<file path="src/rtl/alu_seq.sv">
// Signed saturating ALU with a start/busy/done handshake. Single-cycle ops load
// on the accept edge. The multiply runs as a WIDTH-iteration shift-add on operand magnitudes.
module alu_seq #(
    parameter int WIDTH = 8
) (
    input  logic             clk,
    input  logic             reset,
    input  logic             start,
    input  logic [2:0]       opcode,
    input  logic [WIDTH-1:0] accum,
    input  logic [WIDTH-1:0] data,
    output logic [WIDTH-1:0] alu_out,
    output logic             zero,
    output logic             overflow,
    output logic             busy,
    output logic             done
);

    localparam int PW = 2 * WIDTH;
    localparam int EW = WIDTH + 2;
    localparam int CW = $clog2(WIDTH + 1);

    localparam logic signed [EW-1:0] MAX_E = {3'b000, {(WIDTH-1){1'b1}}};
    localparam logic signed [EW-1:0] MIN_E = {3'b111, {(WIDTH-1){1'b0}}};
    localparam logic [WIDTH-1:0] MAX_W = {1'b0, {(WIDTH-1){1'b1}}};
    localparam logic [WIDTH-1:0] MIN_W = {1'b1, {(WIDTH-1){1'b0}}};
    localparam logic [PW-1:0] POS_LIM = {{(WIDTH+1){1'b0}}, {(WIDTH-1){1'b1}}};
    localparam logic [PW-1:0] NEG_LIM = {{WIDTH{1'b0}}, 1'b1, {(WIDTH-1){1'b0}}};

    typedef enum logic {IDLE, MUL} state_t;
    typedef enum logic [2:0] {
        OP_PASSA = 3'b000,
        OP_ADD   = 3'b001,
        OP_SUB   = 3'b010,
        OP_AND   = 3'b011,
        OP_XOR   = 3'b100,
        OP_ABS   = 3'b101,
        OP_MUL   = 3'b110,
        OP_PASSB = 3'b111
    } op_t;

    state_t           state_q, state_d;
    logic [CW-1:0]    cnt_q, cnt_d;
    logic [PW-1:0]    acc_q, acc_d;
    logic [PW-1:0]    mcand_q, mcand_d;
    logic [WIDTH-1:0] mplier_q, mplier_d;
    logic             neg_q, neg_d;
    logic [WIDTH-1:0] result_q, result_d;
    logic             zero_q, zero_d;
    logic             ovf_q, ovf_d;
    logic             done_q, done_d;

    logic signed [EW-1:0] aExt, bExt, wide;
    logic                 satOp;
    logic [WIDTH-1:0]     aluRes;
    logic                 aluOvf;
    logic [WIDTH-1:0]     absA, absB;
    logic [PW-1:0]        accNext;
    logic [WIDTH-1:0]     mulLow;
    logic [WIDTH-1:0]     mulRes;
    logic                 mulOvf;

    assign aExt = {{2{accum[WIDTH-1]}}, accum};
    assign bExt = {{2{data[WIDTH-1]}}, data};

    // Two guard bits keep add/sub/abs exact before clamping.
    always_comb begin
        wide  = '0;
        satOp = 1'b0;
        case (op_t'(opcode))
            OP_PASSA: wide = aExt;
            OP_ADD:   begin wide = aExt + bExt; satOp = 1'b1; end
            OP_SUB:   begin wide = aExt - bExt; satOp = 1'b1; end
            OP_AND:   wide = aExt & bExt;
            OP_XOR:   wide = aExt ^ bExt;
            OP_ABS:   begin wide = accum[WIDTH-1] ? -aExt : aExt; satOp = 1'b1; end
            OP_PASSB: wide = bExt;
            default:  wide = '0;
        endcase
    end

    always_comb begin
        aluRes = wide[WIDTH-1:0];
        aluOvf = 1'b0;
        if (satOp && (wide > MAX_E)) begin
            aluRes = MAX_W;
            aluOvf = 1'b1;
        end else if (satOp && (wide < MIN_E)) begin
            aluRes = MIN_W;
            aluOvf = 1'b1;
        end
    end

    assign absA = accum[WIDTH-1] ? (~accum + WIDTH'(1)) : accum;
    assign absB = data[WIDTH-1]  ? (~data + WIDTH'(1))  : data;

    assign accNext = acc_q + (mplier_q[0] ? mcand_q : '0);
    assign mulLow  = accNext[WIDTH-1:0];

    // A negative result may reach exactly 2^(WIDTH-1) in magnitude without clamping.
    always_comb begin
        mulRes = mulLow;
        mulOvf = 1'b0;
        if (!neg_q) begin
            if (accNext > POS_LIM) begin
                mulRes = MAX_W;
                mulOvf = 1'b1;
            end
        end else if (accNext > NEG_LIM) begin
            mulRes = MIN_W;
            mulOvf = 1'b1;
        end else begin
            mulRes = ~mulLow + WIDTH'(1);
        end
    end

    always_comb begin
        state_d  = state_q;
        cnt_d    = cnt_q;
        acc_d    = acc_q;
        mcand_d  = mcand_q;
        mplier_d = mplier_q;
        neg_d    = neg_q;
        result_d = result_q;
        zero_d   = zero_q;
        ovf_d    = ovf_q;
        done_d   = 1'b0;
        case (state_q)
            IDLE: begin
                if (start) begin
                    if (op_t'(opcode) == OP_MUL) begin
                        mcand_d  = {{WIDTH{1'b0}}, absA};
                        mplier_d = absB;
                        neg_d    = accum[WIDTH-1] ^ data[WIDTH-1];
                        acc_d    = '0;
                        cnt_d    = '0;
                        state_d  = MUL;
                    end else begin
                        result_d = aluRes;
                        zero_d   = (aluRes == '0);
                        ovf_d    = aluOvf;
                        done_d   = 1'b1;
                    end
                end
            end
            MUL: begin
                acc_d    = accNext;
                mcand_d  = mcand_q << 1;
                mplier_d = mplier_q >> 1;
                cnt_d    = cnt_q + CW'(1);
                if (cnt_q == CW'(WIDTH - 1)) begin
                    result_d = mulRes;
                    zero_d   = (mulRes == '0);
                    ovf_d    = mulOvf;
                    done_d   = 1'b1;
                    state_d  = IDLE;
                end
            end
            default: state_d = IDLE;
        endcase
    end

    always_ff @(posedge clk) begin
        if (reset) begin
            state_q  <= IDLE;
            cnt_q    <= '0;
            acc_q    <= '0;
            mcand_q  <= '0;
            mplier_q <= '0;
            neg_q    <= 1'b0;
            result_q <= '0;
            zero_q   <= 1'b1;
            ovf_q    <= 1'b0;
            done_q   <= 1'b0;
        end else begin
            state_q  <= state_d;
            cnt_q    <= cnt_d;
            acc_q    <= acc_d;
            mcand_q  <= mcand_d;
            mplier_q <= mplier_d;
            neg_q    <= neg_d;
            result_q <= result_d;
            zero_q   <= zero_d;
            ovf_q    <= ovf_d;
            done_q   <= done_d;
        end
    end

    assign alu_out  = result_q;
    assign zero     = zero_q;
    assign overflow = ovf_q;
    assign busy     = (state_q == MUL);
    assign done     = done_q;

endmodule

</file>
<file path="config.mk">
export PLATFORM = ihp-sg13g2
export DESIGN_NAME = alu_seq
export DESIGN_NICKNAME = d
export VERILOG_FILES = /design/src/rtl/alu_seq.sv
export SDC_FILE = /design/constraint.sdc
export NUM_CORES = 1
export LEC_CHECK = 0
export BUFFER_PORTS_ARGS = -buffer_cell sg13g2_buf_4
export CAP_MARGIN = 10
export CORE_MARGIN = 20
export CORE_UTILIZATION = 45
export CTS_CLUSTER_SIZE = 6
export DETAILED_ROUTE_END_ITERATION = 7
export SLEW_MARGIN = 20
export SYNTH_ARGS = -nofsm -noshare
export SYNTH_HDL_FRONTEND = slang
export SYNTH_SLANG_ARGS = --single-unit
</file>
<file path="constraint.sdc">
create_clock -name clk -period 5.6 [get_ports clk]
set_input_delay 0.28 -clock clk [delete_from_list [all_inputs] [get_ports clk]]
set_output_delay 0.28 -clock clk [all_outputs]
set_load 0.01 [all_outputs]
</file>
Word level (Yosys, flattened, before mapping)
Index checks and enable logic that the tools add are counted.
Widths: inputs -> output; s select.
{"block": "word_totals", "regBits": 57}
{"block": "classes", "addsub": 8, "order_cmp": 4, "eq_ne": 12, "mux": 48, "bitwise": 7, "reduce_logical": 9}
{"operator": "$mux 8", "count": 12}
{"operator": "$mux 16", "count": 5}
{"operator": "$pmux 10 s7", "count": 1}
{"operator": "$pmux 16 s2", "count": 2}
{"operator": "$pmux 8 s2", "count": 2}
{"operator": "$add 8x1->8 const B", "count": 3}
{"operator": "$not 8->8", "count": 3}
{"operator": "$mux 1", "count": 18}
{"operator": "$add 16x16->16", "count": 1}
{"operator": "$gt 16x7->1 const B", "count": 1}
{"operator": "$gt 16x8->1 const B", "count": 1}
{"operator": "$logic_not 8->1", "count": 2}
{"operator": "$eq 3x3->1 const B", "count": 4}
{"operator": "$gt 10x8->1 const B", "count": 1}
{"operator": "$lt 10x8->1 const B", "count": 1}
{"operator": "$mux 10", "count": 1}
{"operator": "$neg 8->10", "count": 1}
{"operator": "$add 8x8->9", "count": 1}
{"operator": "$sub 8x8->9", "count": 1}
{"operator": "$and 8x8->8", "count": 1}
{"operator": "$mux 4", "count": 2}
{"operator": "$pmux 1 s2", "count": 4}
{"operator": "$pmux 4 s2", "count": 1}
{"operator": "$xor 8x8->8", "count": 1}
{"operator": "other kinds (13)", "count": 18}

Longest topological paths before layout
Gate-level depths: netlist of the first run.
{"block": "depth", "ltp_word": 11, "depth_mapped": 14, "depth_no_buf": 10}

Worst setup path after synthesis of the first run
OpenSTA, ideal clock, no wires.
{"block": "synth_path", "kind": "in2reg", "from": "in data[0]", "to": "reg zero_q, in the netlist zero", "setup_ps": 128, "arrival_time_ps": 1879, "t_required_ps": 5472, "setup_slack_ps": 3592, "cell_stages": 12, "cell_sequence": "buf_8 and2_1 buf_2 a221oi_1 o21ai_1 a221oi_1 or2_1 mux2_1 nor4_1 a21oi_1 or4_1 a22oi_1"}
{"block": "synth_between", "elab_chain_len": 10}
{"element": "start, declared", "line_no": "11", "text": "input logic [WIDTH-1:0] data,"}
{"element": "$sub 8x8->9, or another cell as far along", "line_no": "73", "text": "OP_SUB: begin wide = aExt - bExt; satOp = 1'b1; end"}
{"element": "$pmux 10 s7 *", "line_no": "70", "text": "case (op_t'(opcode))"}
{"element": "$lt 10x8->1", "line_no": "88", "text": "end else if (satOp && (wide < MIN_E)) begin"}
{"element": "$logic_and 1x1->1", "line_no": "88"}
{"element": "$mux 8", "line_no": "88"}
{"element": "$mux 8 *", "line_no": "85", "text": "if (satOp && (wide > MAX_E)) begin"}
{"element": "$logic_not 8->1 *", "line_no": "140", "text": "zero_d = (aluRes == '0);"}
{"element": "$mux 1 *", "line_no": "131", "text": "if (op_t'(opcode) == OP_MUL) begin"}
{"element": "$mux 1 *", "line_no": "130", "text": "if (start) begin"}
{"element": "$pmux 1 s2 *", "line_no": "128", "text": "case (state_q)"}
{"element": "end signal, assigned", "line_no": "183", "text": "zero_q <= zero_d;"}
{"element": "end, declared", "line_no": "49", "text": "logic zero_q, zero_d;"}
Mark *: on every way between the ends. The rest lies on a longest branch, timed or not. The select of a mux whose other input is x is not followed.
A chain may end at the register's enable or synchronous reset.

Final worst setup path of the first run
{"block": "layout_path", "from": "reg mcand_q[1]", "to": "reg result_q[5], in the netlist alu_out[5]"}
{"block": "layout_between", "elab_chain_len": 8}
{"element": "start, declared", "line_no": "45", "text": "logic [PW-1:0] mcand_q, mcand_d;"}
{"element": "start signal, assigned", "line_no": "179", "text": "mcand_q <= mcand_d;"}
{"element": "$mux 16 *", "line_no": "97", "text": "assign accNext = acc_q + (mplier_q[0] ? mcand_q : '0);"}
{"element": "$add 16x16->16 *", "line_no": "97"}
{"element": "branches (longest 3 deep; another with $gt 16x7->1)"}
{"element": "$mux 8 *", "line_no": "104", "text": "if (!neg_q) begin"}
{"element": "$mux 8 *", "line_no": "151", "text": "if (cnt_q == CW'(WIDTH - 1)) begin"}
{"element": "$pmux 8 s2 *", "line_no": "128"}
{"element": "end signal, assigned", "line_no": "182", "text": "result_q <= result_d;"}
{"element": "end, declared", "line_no": "48", "text": "logic [WIDTH-1:0] result_q, result_d;"}
Mark *: on every way between the ends. The select of a mux whose other input is x is not followed.

==> metrics.cfg, run 1 <==
[status]
outcome=finished, violations left
violations=max-fanout violations

[final_layout]
final_cells=1034
nNetsFinal=1051
n_antenna_cell=0
fillCellCount=1532
fin_util=0.510
layout-drive-gt1-share=0.0648
regArea_um2=2790
multi_input_area_um2=7370
syn_to_final_growth_pct=10.1

[timing]
final.period_utilization=0.461
fin_setup_tns_ps=0
fin_skew_ps=6.79
min_period_ps=2580
rsz0062_at_grt=false
setup_violations=0
slew-limit-headroom=0.831
drv_slew=0
worst_slew_pin_slew_ps=424
fmax_ghz=0.387
hold_violations=0
drv_fanout=1

[placement]
routabilityCongestion=0.492
dp_cells=1010
portBuffers=33
hpwl_mm=18.8

[clock_network]
cts_buffers=17
hold_buffers=0
clk_path_buf_depth=2
clk_pin_slew_ps=30
cts_tree=built
cts_sinks=57
h-tree-depth=4
postCtsSetupRepairBufs=0
cts_root_buf=buf_8
cts_resized=0
clk_latency_ps=290

[synthesis]
yosysMostFrequentCell=nor2_1
ys_seq_area_frac=0.245
synth_area_leader_cell=dfrbpq_1
synthTopCellsByCount=nor2_1, o21ai_1, nand2_1
syn_avg_cell_area_um2=12.1
synth_cell_type_count=42
synth_top_cell_area_share=0.245
ys_warn_count=1
ys_seq_elements=57
netlist_area_um2=11400
netlist_instances=943
synth-main-ff-cell=dfrbpq_1
synthTopCellsByArea=dfrbpq_1, nor2_1, o21ai_1

[worst_setup_path]
path_delay_family=simple AND/OR/NAND/NOR gates
startpoint=mcand_q[1]
slowest_delay_ps=430
rr_worst_depth=11
crit_type=register to register
crit_path_start_kind=register
required_ps=5750
r2r-start=mcand_q[1]
reg2reg_to=alu_out[5]
path_buf_inv=1
cp-end-kind=register
crit_chain=buf_1 > or2_2 > a221oi_1 > o21ai_1 > and4_1 > o21ai_1 > a221oi_1 > nand4_1 > nor3_2 > a221oi_1 > a221oi_1
crit_fanout=7
path_common_cell=a221oi_1
critPathArrivalTime_ps=2730
crit_path_top_delay_cell=nand4_1
rrSetupSlack_ps=3020

[routing]
dr.pass1.iters=4
vias=6496
ant_nets=0
viasPerCell=6.28
drc=0
drtIter0Drc=312
wl_per_cell_um=22.8
routed_wl_mm=23.6

[worst_hold_path]
hold_class=primary input to register
hold_depth=2
hold-path-endpoint=mcand_q[13]
hold_start=reset

[pwr]
vdd_drop_max_uv=4260
p_leak_uw=0.801
power.density_nw_per_um2=105

[floorplanning]
taps=0
die-width_um=199
rows=41
fp.coreArea_um2=24600
dieArea_um2=39700
dieHeight_um=199
initial_core_util=0.463
io_pins=34

[global_route]
top_usage_layer=Metal2
grt.overflow.total=0
use_metal2=0.193
grt_pass1_vias=6363
grt_antenna_before_repair=0
grt_max_degree=17
groute.usage.overall=0.0806
metal4_usage=0.000451
grt_first_pass_wirelength_mm=38.0
grt_use_metal3=0.135

[job]
drv_cap=0

==> area by class of cell <==
type	instances	share of cell area
clock buffers	17	0.0597
inverters	34	0.0149
multi-input cells	756	0.587
repair buffers	106	0.0803
clock inverters	7	0.00303
flip-flops and latches	57	0.222
tie cells	57	0.0329
==> logic make-up after synthesis <==
family,after synthesis,share of synthesized area
other,1,0.000636
buffers and inverters,129,0.109
muxes,11,0.0180
xor gates and xnor gates,54,0.0687
and+or+nand+nor,441,0.337
AOI/OAI and AO/OA,250,0.222
DFF,57,0.245
==> power by group <==
group | switching, µW | internal (µW) | total (µW)
clock | 164 | 430 | 595
sequential | 5.85 | 565 | 571
combinational | 92.2 | 59.7 | 152
total | 262 | 1050 | 1320
==> worst reg2reg max path: cells and delay by family, from the launching register on <==
kind            cells  stage delay (ps)
compound gates      6             1000
buf+inv             1              160
flops               1              220
simple gates        4             1060
==> registers in the layout, indices dropped and copies added (netlist names) <==
register and count:
acc_q 16, mplier_q 8, mcand_q 16, overflow 1, neg_q 1, alu_out 8, done 1, cnt_q 4
zero 1, busy 1
==> per-layer routing <==
layer	routed length [µm]	vias to the layer above
Metal1	-	3406
Metal4	727	0
Metal5	0	-
Metal3	11000	136
Metal2	11900	2954
==> cells in the final DEF, fill, tap and decap left out, types with 2 or more instances in the layout <==
cell	count
nor2_1	122
o21ai_1	93
nand2_1	89
a21oi_1	74
buf_1	73
dfrbpq_1	57
tiehi	57
nor2b_1	42
a22oi_1	42
inv_1	40
xnor2_1	34
buf_4	33
nand3_1	31
nor3_1	29
and2_1	28
a221oi_1	21
xor2_1	20
or2_1	19
a21o_1	19
buf_16	16
nand2b_1	14
nand4_1	13
nor4_1	13
and3_1	12
mux2_1	8
or4_1	5
nand3b_1	5
or3_1	4
or2_2	3
and4_1	3
mux2_2	3
nor2_2	2
and4_2	2
==> how the worst max path moves through the flow <==
stage | to | slack [ps] | cells after the start
3_3_place_gp | alu_out[5] | 3190 | 11
4_1_cts | alu_out[5] | 3090 | 11
2_1_floorplan | zero | 3590 | 12
5_1_grt | alu_out[5] | 2780 | 11
6_report | alu_out[5] | 3020 | 11
3_5_place_dp | alu_out[5] | 3110 | 11
==> metrics by stage <==
stage                     instance area [µm²]  hold WS, ps  setup slack, ps  total power, µW
final                                   12600          164             3020             1320
after floorplan                         11800          284             3590              683
after global placement                  11800          291             3190              726
after detailed placement                11800          296             3110              726
after CTS                               12600          150             3090             1330
after global routing                    12600          148             2780             1360
No activity file was read; power rests on OpenSTA's default activity.
==> run 2, diff against run 1 <==
==> constraint.sdc (replaced) <==
create_clock -name clk -period 2.2 [get_ports clk]
set_input_delay 0.11 -clock clk [delete_from_list [all_inputs] [get_ports clk]]
set_output_delay 0.11 -clock clk [all_outputs]
set_load 0.01 [all_outputs]
==> run 2 against run 1 <==
The run still ends with max-fanout violations unresolved. Non-clock buffer count grew 46. Clock-buffer cell count is the same. Via count grew 2.2%. Largest power group unchanged.
==> metrics.cfg, run 2 (same netlist as run 1, synthesis figures left out) <==
[status]
outcome=finished, violations left  ; unchanged
violations=max-fanout violations  ; unchanged

[timing]
whs_ps=193  ; was 164 ps
hold_violations=0  ; unchanged
slew-limit-headroom=0.843  ; was 0.831
fin_ws_ps=77.9  ; was 3020 ps
fin_skew_ps=6.27  ; was 6.79 ps
worst_slew_pin_slew_ps=393  ; was 424 ps
min_period_ps=2120  ; was 2580 ps
drv_slew=0  ; unchanged
final.period_utilization=0.965  ; was 0.461
setup_violations=0  ; unchanged
fmax_ghz=0.471  ; was 0.387 GHz
drv_fanout=1  ; unchanged

[global_route]
grt_pass1_vias=6516  ; was 6363
grt.overflow.total=0  ; unchanged
grt_first_pass_wirelength_mm=39.1  ; was 38.0 mm
groute.usage.overall=0.0832  ; was 0.0806
grt_max_degree=17  ; unchanged
grt_antenna_before_repair=0  ; unchanged

[final_layout]
final_cell_area_um2=13000  ; was 12600 µm²
layout_commonest_cell=nor2_1  ; unchanged
regArea_um2=2800  ; was 2790 µm²
reg_top3=acc_q (16), mcand_q (16)  ; unchanged
n_antenna_cell=0  ; unchanged
syn_to_final_growth_pct=13.8  ; was 10.1%
fillCellCount=1526  ; was 1532
multi_input_area_um2=7400  ; was 7370 µm²
final_cell_mix=nor2_1, buf_1, o21ai_1  ; was nor2_1, o21ai_1, nand2_1
nNetsFinal=1097  ; was 1051
layout-drive-gt1-share=0.0787  ; was 0.0648

[worst_hold_path]
hold_class=primary input to register  ; unchanged

[pwr]
p_leak_uw=0.780  ; was 0.801 µW
p_clk_frac=0.450  ; was 0.451
power.density_nw_per_um2=260  ; was 105 nW/µm²
intPower_uw=2690  ; was 1050 µW
vdd_drop_max_uv=7430  ; was 4260 µV
switchingPower_uw=676  ; was 262 µW
seqPwrFrac=0.431  ; was 0.433
swShare=0.201  ; was 0.199
comb_power_share=0.119  ; was 0.115

[clock_network]
clk_pin_slew_ps=30  ; about the same
cts_tree=built  ; unchanged
cts_buffers=17  ; unchanged
h-tree-depth=4  ; unchanged
clk_latency_ps=290  ; about the same
cts_sinks=57  ; unchanged
cts_root_buf=buf_8  ; unchanged
clk_path_buf_depth=2  ; unchanged

[floorplanning]
die-width_um=199  ; unchanged
initial_core_util=0.463  ; unchanged
dieHeight_um=199  ; unchanged
dieArea_um2=39700  ; unchanged
taps=0  ; unchanged
rows=41  ; unchanged
fp.coreArea_um2=24600  ; unchanged
io_pins=34  ; unchanged

[job]
drv_cap=0  ; unchanged

[worst_setup_path]
crit_fanout=5  ; was 7
crit_path_start_kind=register  ; unchanged
rr_worst_depth=11  ; unchanged
required_ps=2350  ; was 5750 ps
cp-end-kind=register  ; unchanged
crit_chain=and2_1 > a221oi_1 > o21ai_1 > and4_1 > o21ai_1 > a221oi_1 > nand4_1 > buf_2 > nor3_2 > a221oi_1 > a221oi_1  ; was buf_1 > or2_2 > a221oi_1 > o21ai_1 > and4_1 > o21ai_1 > a221oi_1 > nand4_1 > nor3_2 > a221oi_1 > a221oi_1
slowest_delay_ps=280  ; was 430 ps
startpoint=acc_q[0]  ; was mcand_q[1]
critPathArrivalTime_ps=2270  ; was 2730 ps
reg2reg_to=alu_out[5]  ; unchanged
r2r-start=acc_q[0]  ; was mcand_q[1]
crit_type=register to register  ; unchanged
rrSetupSlack_ps=80  ; was 3020 ps
endpoint=alu_out[5]  ; unchanged
path_common_cell=a221oi_1  ; unchanged
crit_path_top_delay_cell=a221oi_1  ; was nand4_1

[routing]
drtIter0Drc=448  ; was 312
routed_wl_mm=24.4  ; was 23.6 mm
ant_nets=0  ; unchanged
wl_per_cell_um=22.6  ; was 22.8 µm
viasPerCell=6.15  ; was 6.28
drc=0  ; unchanged
dr.pass1.iters=4  ; unchanged
vias=6642  ; was 6496

[placement]
routabilityCongestion=0.496  ; was 0.492
dp_slack_ps=34.9  ; was 3110 ps
hpwl_mm=19.7  ; was 18.8 mm
dpl_cell_area_um2=12100  ; was 11800 µm²
portBuffers=33  ; unchanged

## run 2: changes by cell type in the layout (fill, tap and decap cells not counted)
cell           delta
buf_1            +36
buf_2             +6
dfrbpq_1          -4
dfrbpq_2          +4
nor3_1            -3
nor3_2            +3
a21oi_1           -2
a21oi_2           +2
buf_4             +2
buf_8             +1
dlygate4sd3_1     +1
## run 2: layer usage
metal	vias to the layer above	track usage	routed length [µm]
Metal5	-	0	0
Metal4	0	0	771
Metal3	151	0.134	11000
Metal2	2994	0.206	12700
Metal1	3497	-	-
## run 2: area by class of cell
type / count / area share
clock inverter: 7 / 0.00294
sequential: 57 / 0.216
timing repair buffer: 152 / 0.107
multi-input combinational: 756 / 0.570
inverter: 34 / 0.0144
clock buffer: 17 / 0.0577
tie: 57 / 0.0319
## run 2: worst max-delay path: cells and delay by family (launching register included)
family          cells  cell delay [ps]
flops               1              200
simple gates        4              690
buf+inv             1              130
compound gates      6              950
## run 2: stage by stage
step            util  cells  setup TNS [ps]  power (µW)
2_1_floorplan      -    999               0        1740
3_3_place_gp   0.490   1047               0        1850
3_5_place_dp   0.490   1047               0        1860
4_1_cts        0.523   1072               0        3390
5_1_grt        0.527   1080           -1.64        3490
6_report       0.527   1080               0        3370
## run 2: power groups by stage
stage	sequential, µW	combinational (µW)	clock [µW]
finish	1450	401	1520
CTS	1450	396	1540
floorplan	1460	277	0
detailed placement	1460	393	0
global route	1450	443	1600
global placement	1460	392	0
## run 2: repair_timing
| action | in CTS | in global routing |
|---|---|---|
| setup buffers | 0 | 8 |
| gates resized for setup | 0 | 9 |
| hold buffers | 1 | 0 |
| endpoints found under the hold margin | 1 | 0 |
| endpoints found under the setup margin | 0 | 10 |
## run 2: worst min path at each step
stage | from | endpoint | slack, ps | cells past startpoint
6_report | data[6] | mplier_q[6] | 190 | 7
5_1_grt | data[6] | mplier_q[6] | 230 | 7
4_1_cts | data[6] | mplier_q[6] | 180 | 7
3_5_place_dp | alu_out[4] | alu_out[4] | 290 | 2
3_3_place_gp | alu_out[3] | alu_out[3] | 280 | 2
2_1_floorplan | done | done | 280 | 0
==> run 3, diff against run 2 <==
--- a/config.mk
+++ b/config.mk
@@ -7,11 +7,15 @@
 export LEC_CHECK = 0
 export BUFFER_PORTS_ARGS = -buffer_cell sg13g2_buf_4
 export CAP_MARGIN = 10
+export CELL_PAD_IN_SITES_DETAIL_PLACEMENT = 0
+export CELL_PAD_IN_SITES_GLOBAL_PLACEMENT = 2
 export CORE_MARGIN = 20
-export CORE_UTILIZATION = 45
+export CORE_UTILIZATION = 36
 export CTS_CLUSTER_SIZE = 6
 export DETAILED_ROUTE_END_ITERATION = 7
+export PLACE_DENSITY_LB_ADDON = 0.1
 export SLEW_MARGIN = 20
 export SYNTH_ARGS = -nofsm -noshare
 export SYNTH_HDL_FRONTEND = slang
 export SYNTH_SLANG_ARGS = --single-unit
+export TNS_END_PERCENT = 100
==> run 3 against run 2 <==
The flow still finishes with violations (max-fanout violations). Flip-flop and latch count stayed put. Design area is 1.4% higher. Sequential power hardly changed. Power is 0.15% higher. Hold slack worse by 120 ps. Die area is 20% higher. Combinational power is 1% higher. Maximum frequency hardly changed.
==> metrics.cfg, run 3 (same netlist as run 1, synthesis figures left out) <==
[clock_network]
cts_root_buf=buf_8  ; unchanged
clk_path_buf_depth=2  ; unchanged
clk_latency_ps=290  ; about the same
cts_sinks=57  ; unchanged
clk_pin_slew_ps=30  ; about the same
hold_buffers=0  ; was 1
cts_buffers=17  ; unchanged
h-tree-depth=4  ; unchanged
cts_tree=built  ; unchanged

[routing]
routed_wl_mm=27.9  ; was 24.4 mm
viasPerCell=6.19  ; was 6.15
drc=0  ; unchanged
vias=6791  ; was 6642
wl_per_cell_um=25.4  ; was 22.6 µm
ant_nets=0  ; unchanged
drtIter0Drc=409  ; was 448
dr.pass1.iters=4  ; unchanged

[worst_setup_path]
crit_type=register to register  ; unchanged
cp-end-kind=register  ; unchanged
crit_path_start_kind=register  ; unchanged
required_ps=2360  ; was 2350 ps
critPathArrivalTime_ps=2290  ; was 2270 ps
crit_fanout=8  ; was 5

[timing]
worst_slew_pin_slew_ps=392  ; was 393 ps
rsz0062_at_grt=true
fin_ws_ps=78.0  ; was 77.9 ps
drv_fanout=1  ; unchanged
drv_slew=0  ; unchanged
min_period_ps=2120  ; about the same
slew-limit-headroom=0.844  ; was 0.843
setup_violations=0  ; unchanged
final.period_utilization=0.965  ; about the same
fmax_ghz=0.471  ; about the same
fin_skew_ps=6.67  ; was 6.27 ps
hold_violations=0  ; unchanged

[floorplanning]
dieHeight_um=218  ; was 199 µm
rows=46  ; was 41
initial_core_util=0.369  ; was 0.463
fp.coreArea_um2=30900  ; was 24600 µm²
io_pins=34  ; unchanged
dieArea_um2=47500  ; was 39700 µm²
die-width_um=218  ; was 199 µm
taps=0  ; unchanged

[job]
drv_cap=0  ; unchanged

[final_layout]
fin_util=0.426  ; was 0.527
nNetsFinal=1114  ; was 1097
multi_input_area_um2=7430  ; was 7400 µm²
layout_commonest_cell=nor2_1  ; unchanged
regArea_um2=2820  ; was 2800 µm²
n_antenna_cell=0  ; unchanged
reg_top3=acc_q (16), mcand_q (16)  ; unchanged
final_cell_mix=nor2_1, buf_1, o21ai_1  ; unchanged
layout-drive-gt1-share=0.0985  ; was 0.0787
fillCellCount=2068  ; was 1526
syn_to_final_growth_pct=15.4  ; was 13.8%

[global_route]
grt.overflow.total=0  ; unchanged
grt_max_degree=17  ; unchanged
groute.usage.overall=0.0785  ; was 0.0832
grt_antenna_before_repair=0  ; unchanged
grt_pass1_vias=6737  ; was 6516
grt_first_pass_wirelength_mm=43.7  ; was 39.1 mm

[status]
outcome=finished, violations left  ; unchanged
violations=max-fanout violations  ; unchanged

[pwr]
p_leak_uw=1.15  ; was 0.780 µW
power.density_nw_per_um2=256  ; was 260 nW/µm²
power.total_uw=3370  ; about the same
vdd_drop_max_uv=5020  ; was 7430 µV

[placement]
dp_slack_ps=-96.1  ; was 34.9 ps
routabilityCongestion=0.493  ; was 0.496
hpwl_mm=22.6  ; was 19.7 mm
portBuffers=33  ; unchanged

[worst_hold_path]
hold_class=primary input to register  ; unchanged

## run 3: where the power goes
| part | internal, µW | total, µW | switching (µW) |
|---|---|---|---|
| Sequential | 1440 | 1460 | 15.3 |
| Clock | 1100 | 1510 | 416 |
| Combinational | 157 | 406 | 249 |
## run 3: cell type report
class,instances,share of cell area
inverters,34,0.0142
multi-input cells,756,0.565
flip-flops and latches,57,0.214
clock buffers,17,0.0569
tie cells,57,0.0314
clock inverters,7,0.00289
repair buffers,169,0.116
## run 3: worst paths after layout
kind	cells after the start	to	start	slack, ps
worst max register to register	14	alu_out[2]	mplier_q[0]	80
worst max-delay path	14	alu_out[2]	mplier_q[0]	80
worst min register to register	2	alu_out[3]	alu_out[3]	290
worst min-delay path	2	done	reset	70
## run 3: stage by stage
| step | area (µm²) | std cells | TNS (ps) | hold slack [ps] |
|---|---|---|---|---|
| 6_report | 13200 | 1097 | 0 | 72.3 |
| 4_1_cts | 12900 | 1072 | 0 | 62.5 |
| 3_5_place_dp | 12000 | 1044 | -424 | 284 |
| 3_3_place_gp | 12000 | 1044 | -350 | 285 |
| 2_1_floorplan | 11800 | 999 | 0 | 277 |
| 5_1_grt | 13200 | 1097 | -392 | 75.1 |
## run 3: per-layer routing
layer | GRT usage | share of wire | vias to the layer above | wire length [µm]
Metal5 | 0 | 0.00072 | - | 20
Metal4 | 0.000370 | 0.029 | 2 | 799
Metal3 | 0.123 | 0.44 | 142 | 12200
Metal2 | 0.199 | 0.53 | 3101 | 14900
Metal1 | - | - | 3546 | -
## run 3: timing repair
item / CTS / global route
gates resized for setup: 10 / 23
pin swaps: 6 / 23
setup buffers: 4 / 25
setup endpoints to repair: 10 / 10
## run 3: critical path: stages, from the launching register on
cell and delay (ps):
dfrbpq_2 230, buf_4 130, buf_2 110, and4_2 230, and4_1 190, o21ai_1 80
a221oi_1 160, buf_2 120, nand4_1 160, buf_2 150, nor3_2 110, buf_2 120
buf_2 80, a21oi_2 50, a22oi_1 70
